`src/rtl/wb_pkg.sv`:
```
// Writeback stage shared types and constants.
// Source indices and load funct3 encodings.
package wb_pkg;

  localparam int XLEN = 32;

  typedef enum logic [1:0] {
    WB_LSU = 2'd0,
    WB_ALU = 2'd1,
    WB_PC4 = 2'd2,
    WB_CSR = 2'd3
  } wb_sel_e;

  localparam logic [2:0] F3_LB  = 3'b000;
  localparam logic [2:0] F3_LH  = 3'b001;
  localparam logic [2:0] F3_LW  = 3'b010;
  localparam logic [2:0] F3_LBU = 3'b100;
  localparam logic [2:0] F3_LHU = 3'b101;

endpackage

```
`src/rtl/ld_formatter.sv`:
```
// Sub-word load alignment and extension.
// Purely combinational; shared with the LSU.
module ld_formatter #(
  parameter int XLEN = wb_pkg::XLEN
) (
  input  logic [XLEN-1:0] word,
  input  logic [2:0]      funct3,
  input  logic [1:0]      addr_lo,
  output logic [XLEN-1:0] result
);
  import wb_pkg::*;

  logic [7:0]  ld_b;
  logic [15:0] ld_h;

  assign ld_b = word[{addr_lo, 3'b000} +: 8];
  assign ld_h = word[{addr_lo[1], 4'b0000} +: 16];

  // Pick the extension for the load type; unknown types pass the word.
  always_comb begin
    result = word;
    unique case (funct3)
      F3_LB:   result = {{(XLEN-8){ld_b[7]}}, ld_b};
      F3_LBU:  result = {{(XLEN-8){1'b0}}, ld_b};
      F3_LH:   result = {{(XLEN-16){ld_h[15]}}, ld_h};
      F3_LHU:  result = {{(XLEN-16){1'b0}}, ld_h};
      default: result = word;
    endcase
  end

endmodule

```
`src/rtl/wb_stage.sv`:
```
// Registered writeback stage: source select,
// MEM/WB register with stall/flush, retire counter.
module wb_stage #(
  parameter int XLEN  = wb_pkg::XLEN,
  parameter int NSRC  = 4,
  parameter int SEL_W = $clog2(NSRC)
) (
  input  logic                 i_clk,
  input  logic                 i_rst_n,
  input  logic                 i_valid,
  input  logic                 i_stall,
  input  logic                 i_flush,
  input  logic [NSRC*XLEN-1:0] i_src_data,
  input  logic [SEL_W-1:0]     i_wb_sel,
  input  logic [2:0]           i_ld_funct3,
  input  logic [1:0]           i_ld_addr_lo,
  input  logic [4:0]           i_rd_addr,
  input  logic                 i_rd_wren,
  output logic                 o_valid,
  output logic [4:0]           o_rd_addr,
  output logic                 o_rd_wren,
  output logic [XLEN-1:0]      o_wb_data,
  output logic [63:0]          o_instret
);
  import wb_pkg::*;

  logic [XLEN-1:0] ld_word;
  logic [XLEN-1:0] wb_src;
  logic [XLEN-1:0] wb_next;
  logic            wren_next;
  logic            retire;

  logic            valid_q;
  logic [4:0]      rd_q;
  logic            wren_q;
  logic [XLEN-1:0] data_q;
  logic [63:0]     instret_q;

  ld_formatter #(
    .XLEN(XLEN)
  ) u_fmt (
    .word   (i_src_data[XLEN-1:0]),
    .funct3 (i_ld_funct3),
    .addr_lo(i_ld_addr_lo),
    .result (ld_word)
  );

  // Out-of-range selects fall back to the LSU slice.
  always_comb begin
    wb_src = i_src_data[XLEN-1:0];
    for (int k = 1; k < NSRC; k++) begin
      if (i_wb_sel == SEL_W'(k))
        wb_src = i_src_data[k*XLEN +: XLEN];
    end
  end

  assign wb_next   = (i_wb_sel == SEL_W'(WB_LSU))
                   ? ld_word : wb_src;
  assign wren_next = i_valid & i_rd_wren
                   & (i_rd_addr != 5'd0);

  // Occupant leaves unless held; flush beats stall.
  assign retire = valid_q & (i_flush | ~i_stall);

  // MEM/WB register: flush inserts a bubble, stall holds.
  always_ff @(posedge i_clk or negedge i_rst_n) begin
    if (!i_rst_n) begin
      valid_q <= 1'b0;
      rd_q    <= '0;
      wren_q  <= 1'b0;
      data_q  <= '0;
    end else if (i_flush) begin
      valid_q <= 1'b0;
      wren_q  <= 1'b0;
    end else if (!i_stall) begin
      valid_q <= i_valid;
      rd_q    <= i_rd_addr;
      wren_q  <= wren_next;
      data_q  <= wb_next;
    end
  end

  // Retired-instruction counter, wraps naturally.
  always_ff @(posedge i_clk or negedge i_rst_n) begin
    if (!i_rst_n)
      instret_q <= '0;
    else if (retire)
      instret_q <= instret_q + 64'd1;
  end

  assign o_valid   = valid_q;
  assign o_rd_addr = rd_q;
  assign o_rd_wren = wren_q;
  assign o_wb_data = data_q;
  assign o_instret = instret_q;

endmodule
```
`config.mk`:
```
export PLATFORM = asap7
export DESIGN_NAME = wb_stage
export DESIGN_NICKNAME = d
export VERILOG_FILES = /design/src/rtl/wb_pkg.sv /design/src/rtl/ld_formatter.sv /design/src/rtl/wb_stage.sv
export SDC_FILE = /design/constraint.sdc
export NUM_CORES = 1
export LEC_CHECK = 0
export BUFFER_PORTS_ARGS = -buffer_cell BUFx2_ASAP7_75t_R
export CORE_ASPECT_RATIO = 0.9
export CORE_MARGIN = 1
export CORE_UTILIZATION = 55
export CORNER = TC
export DETAILED_ROUTE_END_ITERATION = 16
export HOLD_SLACK_MARGIN = 12.0
export PLACE_DENSITY = 0.83
export RECOVER_POWER = 100
export SLEW_MARGIN = 10
export SYNTH_ARGS = -nofsm -noshare
export SYNTH_HDL_FRONTEND = slang
export SYNTH_SLANG_ARGS = --single-unit
```
`constraint.sdc`:
```
# times in ps, capacitances in fF
create_clock -name i_clk -period 1045 [get_ports i_clk]
set_clock_uncertainty 10 [all_clocks]
set_input_delay 52.25 -clock i_clk [delete_from_list [all_inputs] [get_ports i_clk]]
set_output_delay 52.25 -clock i_clk [all_outputs]
set_load 5 [all_outputs]
```
Word level (Yosys, flattened, before mapping)
Cells that the tools add are included.
W data, S select, Z words.
Cells by class
  shift operators: 2
  equality and inequality tests: 7
  multipliers: 0
  div/mod/pow operators: 0
  $lt $le $gt $ge: 0
  bitwise gates (word level): 6
  add/sub/neg operators: 1
  reduce and logical (&&, ||, !) cells: 4
  muxes and demuxes: 9
Operator list (number)
  $mux W32: 4
  $pmux W32 S4: 1
  $add A64 B1 Y64 const B: 1
  $shiftx A32 B6 Y16: 1
  $shiftx A32 B6 Y8: 1
  $eq A3 B3 Y1 const B: 2
  $reduce_bool A5 Y1: 1
  $eq A2 B2 Y1 const B: 2
  $mux W1: 4
  $and A1 B1 Y1: 3
  $eq A3 B1 Y1 const B: 1
  $logic_not A3 Y1: 1
  $eq A2 B1 Y1 const B: 1
  $logic_not A2 Y1: 1
  $ne A2 B1 Y1 const B: 1
  $not A1 Y1: 2
  $reduce_and A2 Y1: 1
  $or A1 B1 Y1: 1
Storage, ports and cells
  register bits after elaboration: 103
  logic and storage cells: 34
  memories: 0
  ROM bits: 0
  bits in latches: 0
  input port bits: 146
  bits in writable memories: 0
  output and inout bits: 103

Longest topological paths before layout
Gate-level depths: netlist (run 1).
  depth in word-level cells: 5
  depth in mapped cells: 8
  mapped depth without buffers: 6

Hierarchy
A second synthesis (run 1) with hierarchy kept.
Unflattened totals
  cell total of the unflattened synthesis: 754
  area total of the unflattened synthesis: 99.479 sq um
Modules (own cells, without submodules)
  wb_stage: cells an instance 661, seq. area each 39.045 sq um, instances 1, area each 89.361 sq um
  ld_formatter: cells an instance 93, seq. area each 0.000 sq um, instances 1, area each 10.119 sq um

Least setup slack after synthesis (run 1)
OpenSTA, ideal clock, no wires.
  kind: reg-to-reg
  start: register instret_q[25] (netlist: o_instret[25])
  end: register instret_q[57] (netlist: o_instret[57])
  cell stages (with the launch flop): 9
  required time: 1007.2 ps
  setup time: 27.8 ps
  path buffers: 2
  data arrival time: 354.8 ps
  clock period less this slack: 392.5 ps
  setup slack: 652.5 ps
  cells stage by stage: DFFASRHQNx1 > OR5x1 > OR4x1 > OR4x1 > BUFx6f > OR3x1 > BUFx6f > OR5x1 > AOI22x1
Between the ends
  longest elaborated chain between the ends: 1
Ends and longest elaborated chain
  start: declaration: line wb_stage.sv:37  | logic [63:0] instret_q;
  start signal: assignment: line wb_stage.sv:88  | instret_q <= instret_q + 64'd1;
  $add A64 B1 Y64: line wb_stage.sv:88
Every way passes these cells.
A chain may end at the register's enable or synchronous reset.

Final worst setup path (run 1)
  start: register instret_q[2] (netlist: o_instret[2])
  end: register instret_q[56] (netlist: o_instret[56])
Same word-level chain as after synthesis.

==> run_results.csv, run 1 <==
group,metric,value,unit
setup_path,crit_required,1086,ps
clocking,cts_resized,0,
die,ios,249,
setup_path,critPathCaptureType,"flop",
yosys,syn_area,94.3,µm²
layout,areaGrowthSynthToFinish,29.0,%
timing,rsz0062_at_grt,"false",
layout,antenna_cells,0,
global_route,grt_pass1_vias,7491,
clocking,path_clk_slew,31,ps
die,die_x,15.8,µm
layout,nets,1225,
clocking,cts_setup_buffers,0,
setup_path,path_cells,"OR4x1, OR4x2, OR4x1, OR3x1, OR4x2, XNOR2x2",
yosys,ys_top_cells_by_area,"DFFASRHQNx1 41%, AOI21x1 7.5%, INVx1 6.6%",
setup_path,path_depth,6,
place,place.gp.congestion,0.593,
setup_path,cp_slowest_cell,"DFFASRHQNx1",
die,die-area,228,µm²
power,p_switching,0.117,mW
die,core_area,167,µm²
drt,drc_errors,0,
layout,n_fill_cell,918,
drt,vias,8027,
place,dpl.cell_count,1125,
yosys,synth.ff_latch_count,103,
place,detailed_place.area,117,µm²
clocking,insertion_delay,70,ps
place,place.detailed.hpwl,1860,µm
place,preCtsSetupSlack,620,ps
clocking,cts_made_buffers,9,
power,peakVddDrop,994,µV
run_status,failed_checks,"slew limit",
worst_hold_path,hp-class,"primary input to flop",
drt,drt_pass1_iterations,4,
global_route,grt_max_degree,74,
timing,max_freq,2300,MHz
job,max-cap-violations,0,
die,initial_core_util,0.564,
global_route,grt_use_total,0.127,
timing,finalMaxSlewViolations,101,
timing,slew_headroom,-0.122,
drt,post_drt_wl_per_cell,2.00,µm
layout,final_layout_size_suffix_gt1_frac,0.400,
setup_path,cpPeakStageDelay,76,ps
die,fp-row-count,45,
yosys,ys_seq_area_frac,0.414,
power,power_frac_clock,0.232,
setup_path,crit_buf_inv,0,
clocking,clock_path_buffers,2,
die,fp.dieH,14.4,µm
power,p_leak,85.4,nW
setup_path,arrival,476,ps
power,seq_power_share,0.395,
setup_path,worstPathMaxFanout,11,
yosys,synth_cell_types,30,
timing,setup_tns,0,ps
timing,hold_viol,0,
power,p_per_area,2440,nW/µm²
global_route,grt_pass1_wl,3740,µm
clocking,cts_sinks,103,
global_route,overflow,0,
power,power,0.297,mW
run_status,status,"complete, but fails checks",
drt,drt-initial-drc-count,228,
worst_hold_path,worstHoldPathCells,4,
setup_path,path_delay_family,"simple AND/OR/NAND/NOR gates",
setup_path,cp-start-kind,"flop",
drt,routed_via_density,6.84,
yosys,synth_top_area_cell,"DFFASRHQNx1",
timing,fin_ws,609,ps
power,intPower,0.180,mW
clocking,h-tree-depth,3,
clocking,root_buffer,"BUFx4",
setup_path,rr_worst_depth,6,
yosys,yosys_warnings,1,
drt,wl,2350,µm
power,combPwrFrac,0.373,
clocking,cts_tree,"done",
power,p_sw_frac,0.394,
yosys,avgSynthCellArea,0.132,µm²
timing,worst_slew_pin_slew,359,ps
timing,post-route-period-util,0.417,
timing,setup_viol,0,
layout,final_cells,1174,
layout,fin_area,122,µm²
place,io_buffer_count,248,
yosys,netlist.area_leader.share,0.414,
timing,fin_crit,436,ps
drt,final_antenna_net_count,0,
yosys,synth_cells,714,
setup_path,path_class,"flop to flop",
worst paths after layout:
| kind | from | endpoint | slack [ps] |
|---|---|---|---|
| min | i_src_data[23] | o_wb_data[23] | 16 |
| min reg2reg | o_wb_data[15] | o_wb_data[15] | 45 |
| min in group asynchronous | i_rst_n | o_instret[35] | 19 |
| max in group asynchronous | i_rst_n | o_wb_data[2] | 889 |
| max | o_instret[2] | o_instret[56] | 609 |
| max reg2reg | o_instret[2] | o_instret[56] | 609 |
flip-flops by register name, summed over array words and instances, names as in the netlist:
signal / flops
o_instret: 64
o_rd_addr: 5
o_wb_data: 32
o_rd_wren: 1
o_valid: 1
per-layer routing:
metal	vias up	GRT usage	share of wire	wire length, µm
M1	3024	-	-	-
M2	4122	0.287	0.32	762
M3	730	0.237	0.46	1070
M4	149	0.0658	0.17	394
M5	2	0.0393	0.049	116
M6	0	0	0	0
M7	-	0	0	0
cell type report:
| type | count | area [µm²] | share of cell area |
|---|---|---|---|
| multi-input combinational | 437 | 46.6 | 0.383 |
| sequential | 103 | 39.0 | 0.321 |
| timing repair buffer | 282 | 20.6 | 0.169 |
| inverter | 143 | 6.25 | 0.0514 |
| tie | 103 | 4.51 | 0.0370 |
| tap | 90 | 2.62 | 0.0216 |
| clock buffer | 11 | 1.30 | 0.0107 |
| clock inverter | 5 | 0.773 | 0.00635 |
power groups by stage:
| stage | Clock [mW] | Combinational (mW) | Sequential [mW] |
|---|---|---|---|
| floorplan | 0 | 0.0751 | 0.119 |
| global placement | 0 | 0.108 | 0.120 |
| detailed placement | 0 | 0.108 | 0.120 |
| CTS | 0.0697 | 0.111 | 0.117 |
| global route | 0.0729 | 0.115 | 0.118 |
| finish | 0.0690 | 0.111 | 0.117 |
what timing repair did:
action,CTS,global route
hold buffers,33,0
endpoints found under the hold margin,60,0
endpoints found under the setup margin,0,0
metrics by stage:
step                      hold WS (ps)   util
after floorplan                   21.1      -
after global placement            46.6  0.701
after detailed placement          46.9  0.701
after CTS                         13.8  0.727
after global routing              12.9  0.727
final                             15.9  0.727
cells in the mapped netlist:
| master | instances |
|---|---|
| AND5x1 | 1 |
| AOI211x1 | 1 |
| AOI21x1 | 61 |
| OR3x1 | 30 |
| OAI21x1 | 5 |
| NAND2x1 | 23 |
| TIEHIx1 | 1 |
| XNOR2x2 | 30 |
| AO21x1 | 70 |
| INVx1 | 143 |
| BUFx2 | 28 |
| OA21x2 | 12 |
| BUFx6f | 2 |
| AO221x1 | 32 |
| AND2x2 | 65 |
| DFFASRHQNx1 | 103 |
| OA222x2 | 1 |
| OR4x1 | 24 |
| OA22x2 | 5 |
| OR2x2 | 13 |
| NOR3x1 | 2 |
| AO32x1 | 1 |
| AND3x1 | 13 |
| NOR2x1 | 19 |
| AOI22x1 | 9 |
| AO211x2 | 1 |
| OR5x1 | 9 |
| OA211x2 | 5 |
| AND4x1 | 1 |
| OR4x2 | 4 |
worst min-delay path: stages:
cell and delay, ps:
BUFx2 19, NAND2x1 13, AOI21x1 9, AO21x1 18
logic make-up (layout without fill, tap and decap cells):
| group | after synthesis | after routing | share of synthesized area |
|---|---|---|---|
| AO/OA/AOI/OAI | 203 | 203 | 0.244 |
| XOR/XNOR | 30 | 30 | 0.0510 |
| buffers and inverters | 173 | 441 | 0.0911 |
| flip-flops | 103 | 103 | 0.414 |
| other | 1 | 103 | 0.000464 |
| AND/OR/NAND/NOR | 204 | 204 | 0.199 |
layout by cell type, fill, tap and decap left out:
master,n
TIEHIx1,103
AOI22x1,9
OA22x2,5
NOR3x1,2
OAI21x1,5
OR4x1,24
AOI211x1,1
AO211x2,1
BUFx2,282
AND2x2,65
AND5x1,1
AOI21x1,61
INVx4,1
OR3x1,30
INVx8,1
BUFx4,9
AO21x1,70
AO32x1,1
INVx6,1
BUFx10,1
OA21x2,12
BUFx8,1
INVx1,143
CKINVDCx5p33,1
INVx5,1
NAND2x1,23
DFFASRHQNx1,103
AND3x1,13
OA222x2,1
OA211x2,5
AO221x1,32
NOR2x1,19
XNOR2x2,30
AND4x1,1
OR4x2,4
OR2x2,13
OR5x1,9
(Power assumes the default switching activity.)
==> run 2: changes to the inputs <==
--- a/config.mk
+++ b/config.mk
@@ -8,11 +8,11 @@
 export BUFFER_PORTS_ARGS = -buffer_cell BUFx2_ASAP7_75t_R
 export CORE_ASPECT_RATIO = 0.9
 export CORE_MARGIN = 1
-export CORE_UTILIZATION = 55
+export CORE_UTILIZATION = 47
 export CORNER = TC
 export DETAILED_ROUTE_END_ITERATION = 16
 export HOLD_SLACK_MARGIN = 12.0
-export PLACE_DENSITY = 0.83
+export PLACE_DENSITY = 0.75
 export RECOVER_POWER = 100
 export SLEW_MARGIN = 10
 export SYNTH_ARGS = -nofsm -noshare
==> constraint.sdc (replaced) <==
# times in ps, capacitances in fF
create_clock -name i_clk -period 360 [get_ports i_clk]
set_clock_uncertainty 10 [all_clocks]
set_input_delay 18 -clock i_clk [delete_from_list [all_inputs] [get_ports i_clk]]
set_output_delay 18 -clock i_clk [all_outputs]
set_load 5 [all_outputs]
==> run 2 against run 1 <==
Net effect:
- the run ends with setup timing unresolved
- count of clock-buffer cells in the layout did not move
- die area rose by 15%
- critical path depth rose by 1
- power rose to 3.1 times the previous value
- routed wire length rose by 14%
- clock power rose to 2.9 times the previous value
- core utilization fell by 2.4 points
- largest power group is now combinational logic
- critical path type unchanged
- global-route usage fell by 0.41 points
- via count rose by 12%
==> run_results.csv, run 2 (synthesis gave the netlist of run 1 again) <==
group,metric,value,unit
clocking,cts_tree,"done",
drt,post_drt_wl_per_cell,1.91,µm
layout,n_fill_cell,1074,
die,die_x,16.9,µm
clocking,h-tree-depth,3,
die,die-area,261,µm²
timing,fin_ws,-7.10,ps
timing,max_freq,2720,MHz
setup_path,cp_common_cell,"OR4x2",
setup_path,critPathCaptureType,"flop",
layout,final_cell_mix,"470 x BUFx2, 142 x INVx1, 103 x DFFASRHQNx1, 103 x TIEHIx1, 70 x AO21x1",
drt,vias,8982,
setup_path,cp-startpoint,"o_instret[6]",
drt,drc_errors,0,
timing,setup_viol,3,
setup_path,path_cells,"OR4x2, OR4x2, OR4x1, OR3x1, BUFx6f, OR5x1, AOI22x1",
power,p_per_area,6690,nW/µm²
clocking,path_clk_slew,32,ps
power,power,0.927,mW
setup_path,arrival,406,ps
global_route,grt_pass1_wl,4180,µm
clocking,root_buffer,"BUFx4",
timing,slew_headroom,0.265,
setup_path,r2r_end,"o_instret[57]",
setup_path,path_depth,7,
place,io_buffer_count,248,
layout,largest_reg_flops,64,
layout,final_common_cell,"BUFx2",
die,fp.dieH,15.4,µm
global_route,overflow,0,
clocking,cts_made_buffers,9,
global_route,grt_max_degree,52,
setup_path,rr_worst_depth,7,
power,p_leak,108,nW
setup_path,cp-start-kind,"flop",
layout,register_area,39.0,µm²
job,max-cap-violations,0,
setup_path,cpPeakStageDelay,67,ps
clocking,insertion_delay,68,ps
drt,wl,2680,µm
place,place.detailed.hpwl,1990,µm
setup_path,path_delay_family,"simple AND/OR/NAND/NOR gates",
global_route,grt_pass1_vias,8568,
setup_path,r2r-start,"o_instret[6]",
timing,finalMaxSlewViolations,0,
drt,drt_pass1_iterations,4,
timing,setup_tns,-15.1,ps
die,initial_core_util,0.478,
timing,fin_crit,367,ps
clocking,clock_path_buffers,2,
die,ios,249,
setup_path,crit_buf_inv,1,
setup_path,crit_end,"o_instret[57]",
layout,areaGrowthSynthToFinish,47.0,%
drt,routed_via_density,6.42,
power,peakVddDrop,2660,µV
setup_path,path_class,"flop to flop",
run_status,status,"complete, but fails checks",
layout,nets,1443,
place,dpl.cell_count,1191,
timing,fin_hold_ws,15.6,ps
drt,drt-initial-drc-count,245,
timing,worst_slew_pin_slew,235,ps
timing,post-route-period-util,1.02,
layout,final_cells,1400,
layout,final_layout_size_suffix_gt1_frac,0.502,
die,fp-row-count,49,
worst_hold_path,hp-class,"primary input to flop",
run_status,failed_checks,"setup timing",
place,place.gp.congestion,0.611,
drt,final_antenna_net_count,0,
setup_path,cp_slowest_cell,"DFFASRHQNx1",
setup_path,crit_required,399,ps
layout,antenna_cells,0,
layout,multi_input_area,46.7,µm²
setup_path,worstPathMaxFanout,3,
clocking,cts_sinks,103,
global_route,grt_use_total,0.123,
die,core_area,197,µm²
timing,hold_viol,0,
timing,rsz0062_at_grt,"true",
setup_path,ff2ff_setup_slack,-7,ps
place,preCtsSetupSlack,-8.76,ps
-- run 2: final cells by class --
cell class	instances	area share
repair buffers	500	0.268
multi-input cells	437	0.337
clock inverters	5	0.00568
clock buffers	11	0.00936
well taps	98	0.0206
flip-flops and latches	103	0.282
tie cells	103	0.0325
inverters	143	0.0452
-- run 2: metal layers --
layer / track usage / up-vias / wire [µm]
M2: 0.262 / 4711 / 850
M3: 0.248 / 687 / 1300
M6: 0 / 0 / 0
M4: 0.0637 / 124 / 431
M5: 0.0294 / 0 / 96
M7: 0 / - / 0
M1: - / 3460 / -
-- run 2: how the worst min path moves through the flow --
| stage | depth (start not counted) | startpoint | endpoint | slack, ps |
|---|---|---|---|---|
| after detailed placement | 1 | i_rst_n | o_instret[13] | 37 |
| after floorplan | 0 | i_rst_n | o_instret[0] | -13 |
| after global routing | 4 | i_stall | o_instret[0] | 12 |
| after global placement | 1 | i_rst_n | o_instret[13] | 36 |
| final | 6 | i_src_data[92] | o_wb_data[28] | 16 |
| after CTS | 6 | i_src_data[92] | o_wb_data[28] | 12 |
-- run 2: through the flow --
step	area, µm²	util
6_report	139	0.703
5_1_grt	139	0.703
4_1_cts	139	0.703
3_5_place_dp	123	0.623
3_3_place_gp	123	0.623
2_1_floorplan	98.8	-
-- run 2: report_power, final --
part	total, mW	internal, mW	switching [mW]
sequential	0.333	0.313	0.0200
combinational	0.392	0.179	0.213
clock	0.201	0.0765	0.125
-- run 2: repair_timing --
| action | CTS | global route |
|---|---|---|
| pin swaps | 9 | 10 |
| gates resized for setup | 0 | 2 |
| setup buffers | 4 | 7 |
| endpoints found under the hold margin | 92 | 1 |
| hold buffers | 181 | 1 |
| gates cloned | 0 | 0 |
| setup endpoints to repair | 9 | 11 |
-- run 2: worst reg2reg max path: cells and delay by family (launching register included) --
family,cells,stage delay [ps]
AND/OR/NAND/NOR,5,233
flip-flops,1,67
buffers and inverters,1,24
AO/OA/AOI/OAI,1,16
==> run 3: changes to the inputs <==
--- a/config.mk
+++ b/config.mk
@@ -8,12 +8,13 @@
 export BUFFER_PORTS_ARGS = -buffer_cell BUFx2_ASAP7_75t_R
 export CORE_ASPECT_RATIO = 0.9
 export CORE_MARGIN = 1
-export CORE_UTILIZATION = 47
+export CORE_UTILIZATION = 40
 export CORNER = TC
 export DETAILED_ROUTE_END_ITERATION = 16
 export HOLD_SLACK_MARGIN = 12.0
-export PLACE_DENSITY = 0.75
+export PLACE_DENSITY = 0.66
 export RECOVER_POWER = 100
+export REMOVE_ABC_BUFFERS = 1
 export SLEW_MARGIN = 10
 export SYNTH_ARGS = -nofsm -noshare
 export SYNTH_HDL_FRONTEND = slang
==> run 3 against run 2 <==
Net effect:
- the flow still finishes with violations (setup timing)
- non-clock buffer count decreased by 6
- first-iteration DRC count decreased by 5.3%
- sequential power about the same
- hold slack got worse by 2.4 ps
==> run_results.csv, run 3 (synthesis gave the netlist of run 1 again) <==
group,metric,value,unit
run_status,status,"complete, but fails checks",
run_status,failed_checks,"setup timing",
layout,final_common_cell,"BUFx2",
clocking,cts_sinks,103,
clocking,path_clk_slew,31,ps
global_route,grt_use_total,0.108,
setup_path,critPathCaptureType,"flop",
die,fp.dieH,16.6,µm
timing,worst_slew_pin_slew,230,ps
layout,register_area,39.0,µm²
setup_path,cp-start-kind,"flop",
place,preCtsSetupSlack,-20.8,ps
layout,n_fill_cell,1407,
die,die-area,301,µm²
timing,setup_viol,6,
drt,routed-wl-m4,398,µm
setup_path,crit_required,402,ps
layout,multi_input_area,46.6,µm²
setup_path,rr_worst_depth,7,
power,p_leak,106,nW
die,initial_core_util,0.408,
drt,wirelength_m2,908,µm
drt,vias,8810,
setup_path,arrival,410,ps
worst_hold_path,min-delay-start,"i_src_data[75]",
setup_path,ff2ff_setup_slack,-9,ps
timing,finalMaxSlewViolations,0,
place,place.detailed.hpwl,2060,µm
place,place.gp.congestion,0.575,
worst_hold_path,worstHoldPathCells,6,
drt,routed_via_density,6.28,
die,die_x,18.2,µm
place,dpl.cell_count,1206,
die,ios,249,
drt,post_drt_wl_per_cell,1.89,µm
clocking,cts_tree,"done",
layout,final_cell_mix,"466 x BUFx2, 142 x INVx1, 103 x DFFASRHQNx1, 103 x TIEHIx1, 70 x AO21x1",
timing,fin_crit,369,ps
place,io_buffer_count,248,
timing,fin_hold_ws,13.2,ps
job,max-cap-violations,0,
global_route,grt_pass1_wl,4190,µm
layout,antenna_cells,0,
timing,max_freq,2710,MHz
power,power,0.900,mW
layout,final_layout_size_suffix_gt1_frac,0.501,
worst_hold_path,whs_endpoint,"o_wb_data[11]",
clocking,insertion_delay,68,ps
clocking,h-tree-depth,3,
drt,drc_errors,0,
drt,final_antenna_net_count,0,
clocking,clock_path_buffers,2,
layout,nets,1437,
timing,hold_viol,0,
drt,drt-initial-drc-count,232,
setup_path,r2r_end,"o_instret[60]",
power,p_per_area,6530,nW/µm²
worst_hold_path,hp-class,"primary input to flop",
setup_path,r2r-start,"o_instret[7]",
clocking,cts_made_buffers,9,
timing,slew_headroom,0.280,
layout,largest_reg_flops,64,
global_route,grt_max_degree,50,
timing,post-route-period-util,1.02,
layout,areaGrowthSynthToFinish,46.2,%
timing,rsz0062_at_grt,"true",
global_route,overflow,0,
die,fp-row-count,53,
drt,drt_pass1_iterations,4,
drt,wl,2650,µm
layout,final_cells,1402,
global_route,grt_pass1_vias,8561,
drt,wl_m3,1220,µm
timing,fin_ws,-8.96,ps
setup_path,worstPathMaxFanout,6,
clocking,root_buffer,"BUFx4",
setup_path,path_class,"flop to flop",
die,core_area,231,µm²
power,peakVddDrop,2490,µV
-- run 3: changes by cell type in the layout (fill, tap and decap cells not counted), moves of 2 or more --
cell    change
BUFx2       -4
BUFx6f      -3
BUFx3       +3
INVx5       -2
INVx6       +2
-- run 3: worst max-delay path by stage --
stage                        startpoint             to  slack, ps  depth (start not counted)
final                      o_instret[7]  o_instret[60]         -9                          7
after global routing       o_instret[7]  o_instret[63]        -16                          7
after CTS                  o_instret[6]  o_instret[63]         -9                          7
after detailed placement   o_instret[4]  o_instret[61]        -21                          7
after global placement     o_instret[5]  o_instret[60]        -17                          7
after floorplan           o_instret[25]  o_instret[56]        -41                          6
-- run 3: cell type report --
cell class	instances	area share
Timing Repair Buffer	494	0.265
Multi-Input combinational cell	437	0.338
Tap cell	106	0.0224
Inverter	143	0.0455
Tie cell	103	0.0327
Sequential cell	103	0.283
Clock buffer	11	0.00772
Clock inverter	5	0.00518
-- run 3: stage by stage --
stage                     instance area [µm²]  utilization  setup TNS, ps
after floorplan                          96.4            -           -258
after global placement                    124        0.535          -85.0
after detailed placement                  124        0.535           -127
after CTS                                 138        0.598          -33.7
after global routing                      138        0.597          -72.9
final                                     138        0.597          -31.6
-- run 3: repair_timing --
action	CTS	global route
endpoints found under the hold margin	92	1
setup endpoints to repair	14	12
gates resized for setup	1	1
hold buffers	171	1
setup buffers	5	3
pin swaps	10	7
-- run 3: power breakdown --
| part | internal, mW | total [mW] | leakage, nW | switching [mW] |
|---|---|---|---|---|
| clock network | 0.0594 | 0.179 | 1.84 | 0.119 |
| logic | 0.177 | 0.388 | 86.5 | 0.211 |
| registers | 0.314 | 0.332 | 17.9 | 0.0189 |
| total | 0.550 | 0.900 | 106 | 0.349 |
-- run 3: critical path, cell delays in order (launching register included) --
cell,delay [ps]
DFFASRHQNx1,66
OR4x2,50
OR4x2,49
OR4x1,46
OR3x2,46
BUFx6f,24
OR3x1,30
XNOR2x2,29
-- run 3: per-layer routing --
metal	part of all wire	vias up	GRT usage
M3	0.46	620	0.207
M1	-	3448	-
M5	0.047	2	0.0333
M2	0.34	4604	0.236
M4	0.15	136	0.0543
M6	0	0	0
M7	0	-	0
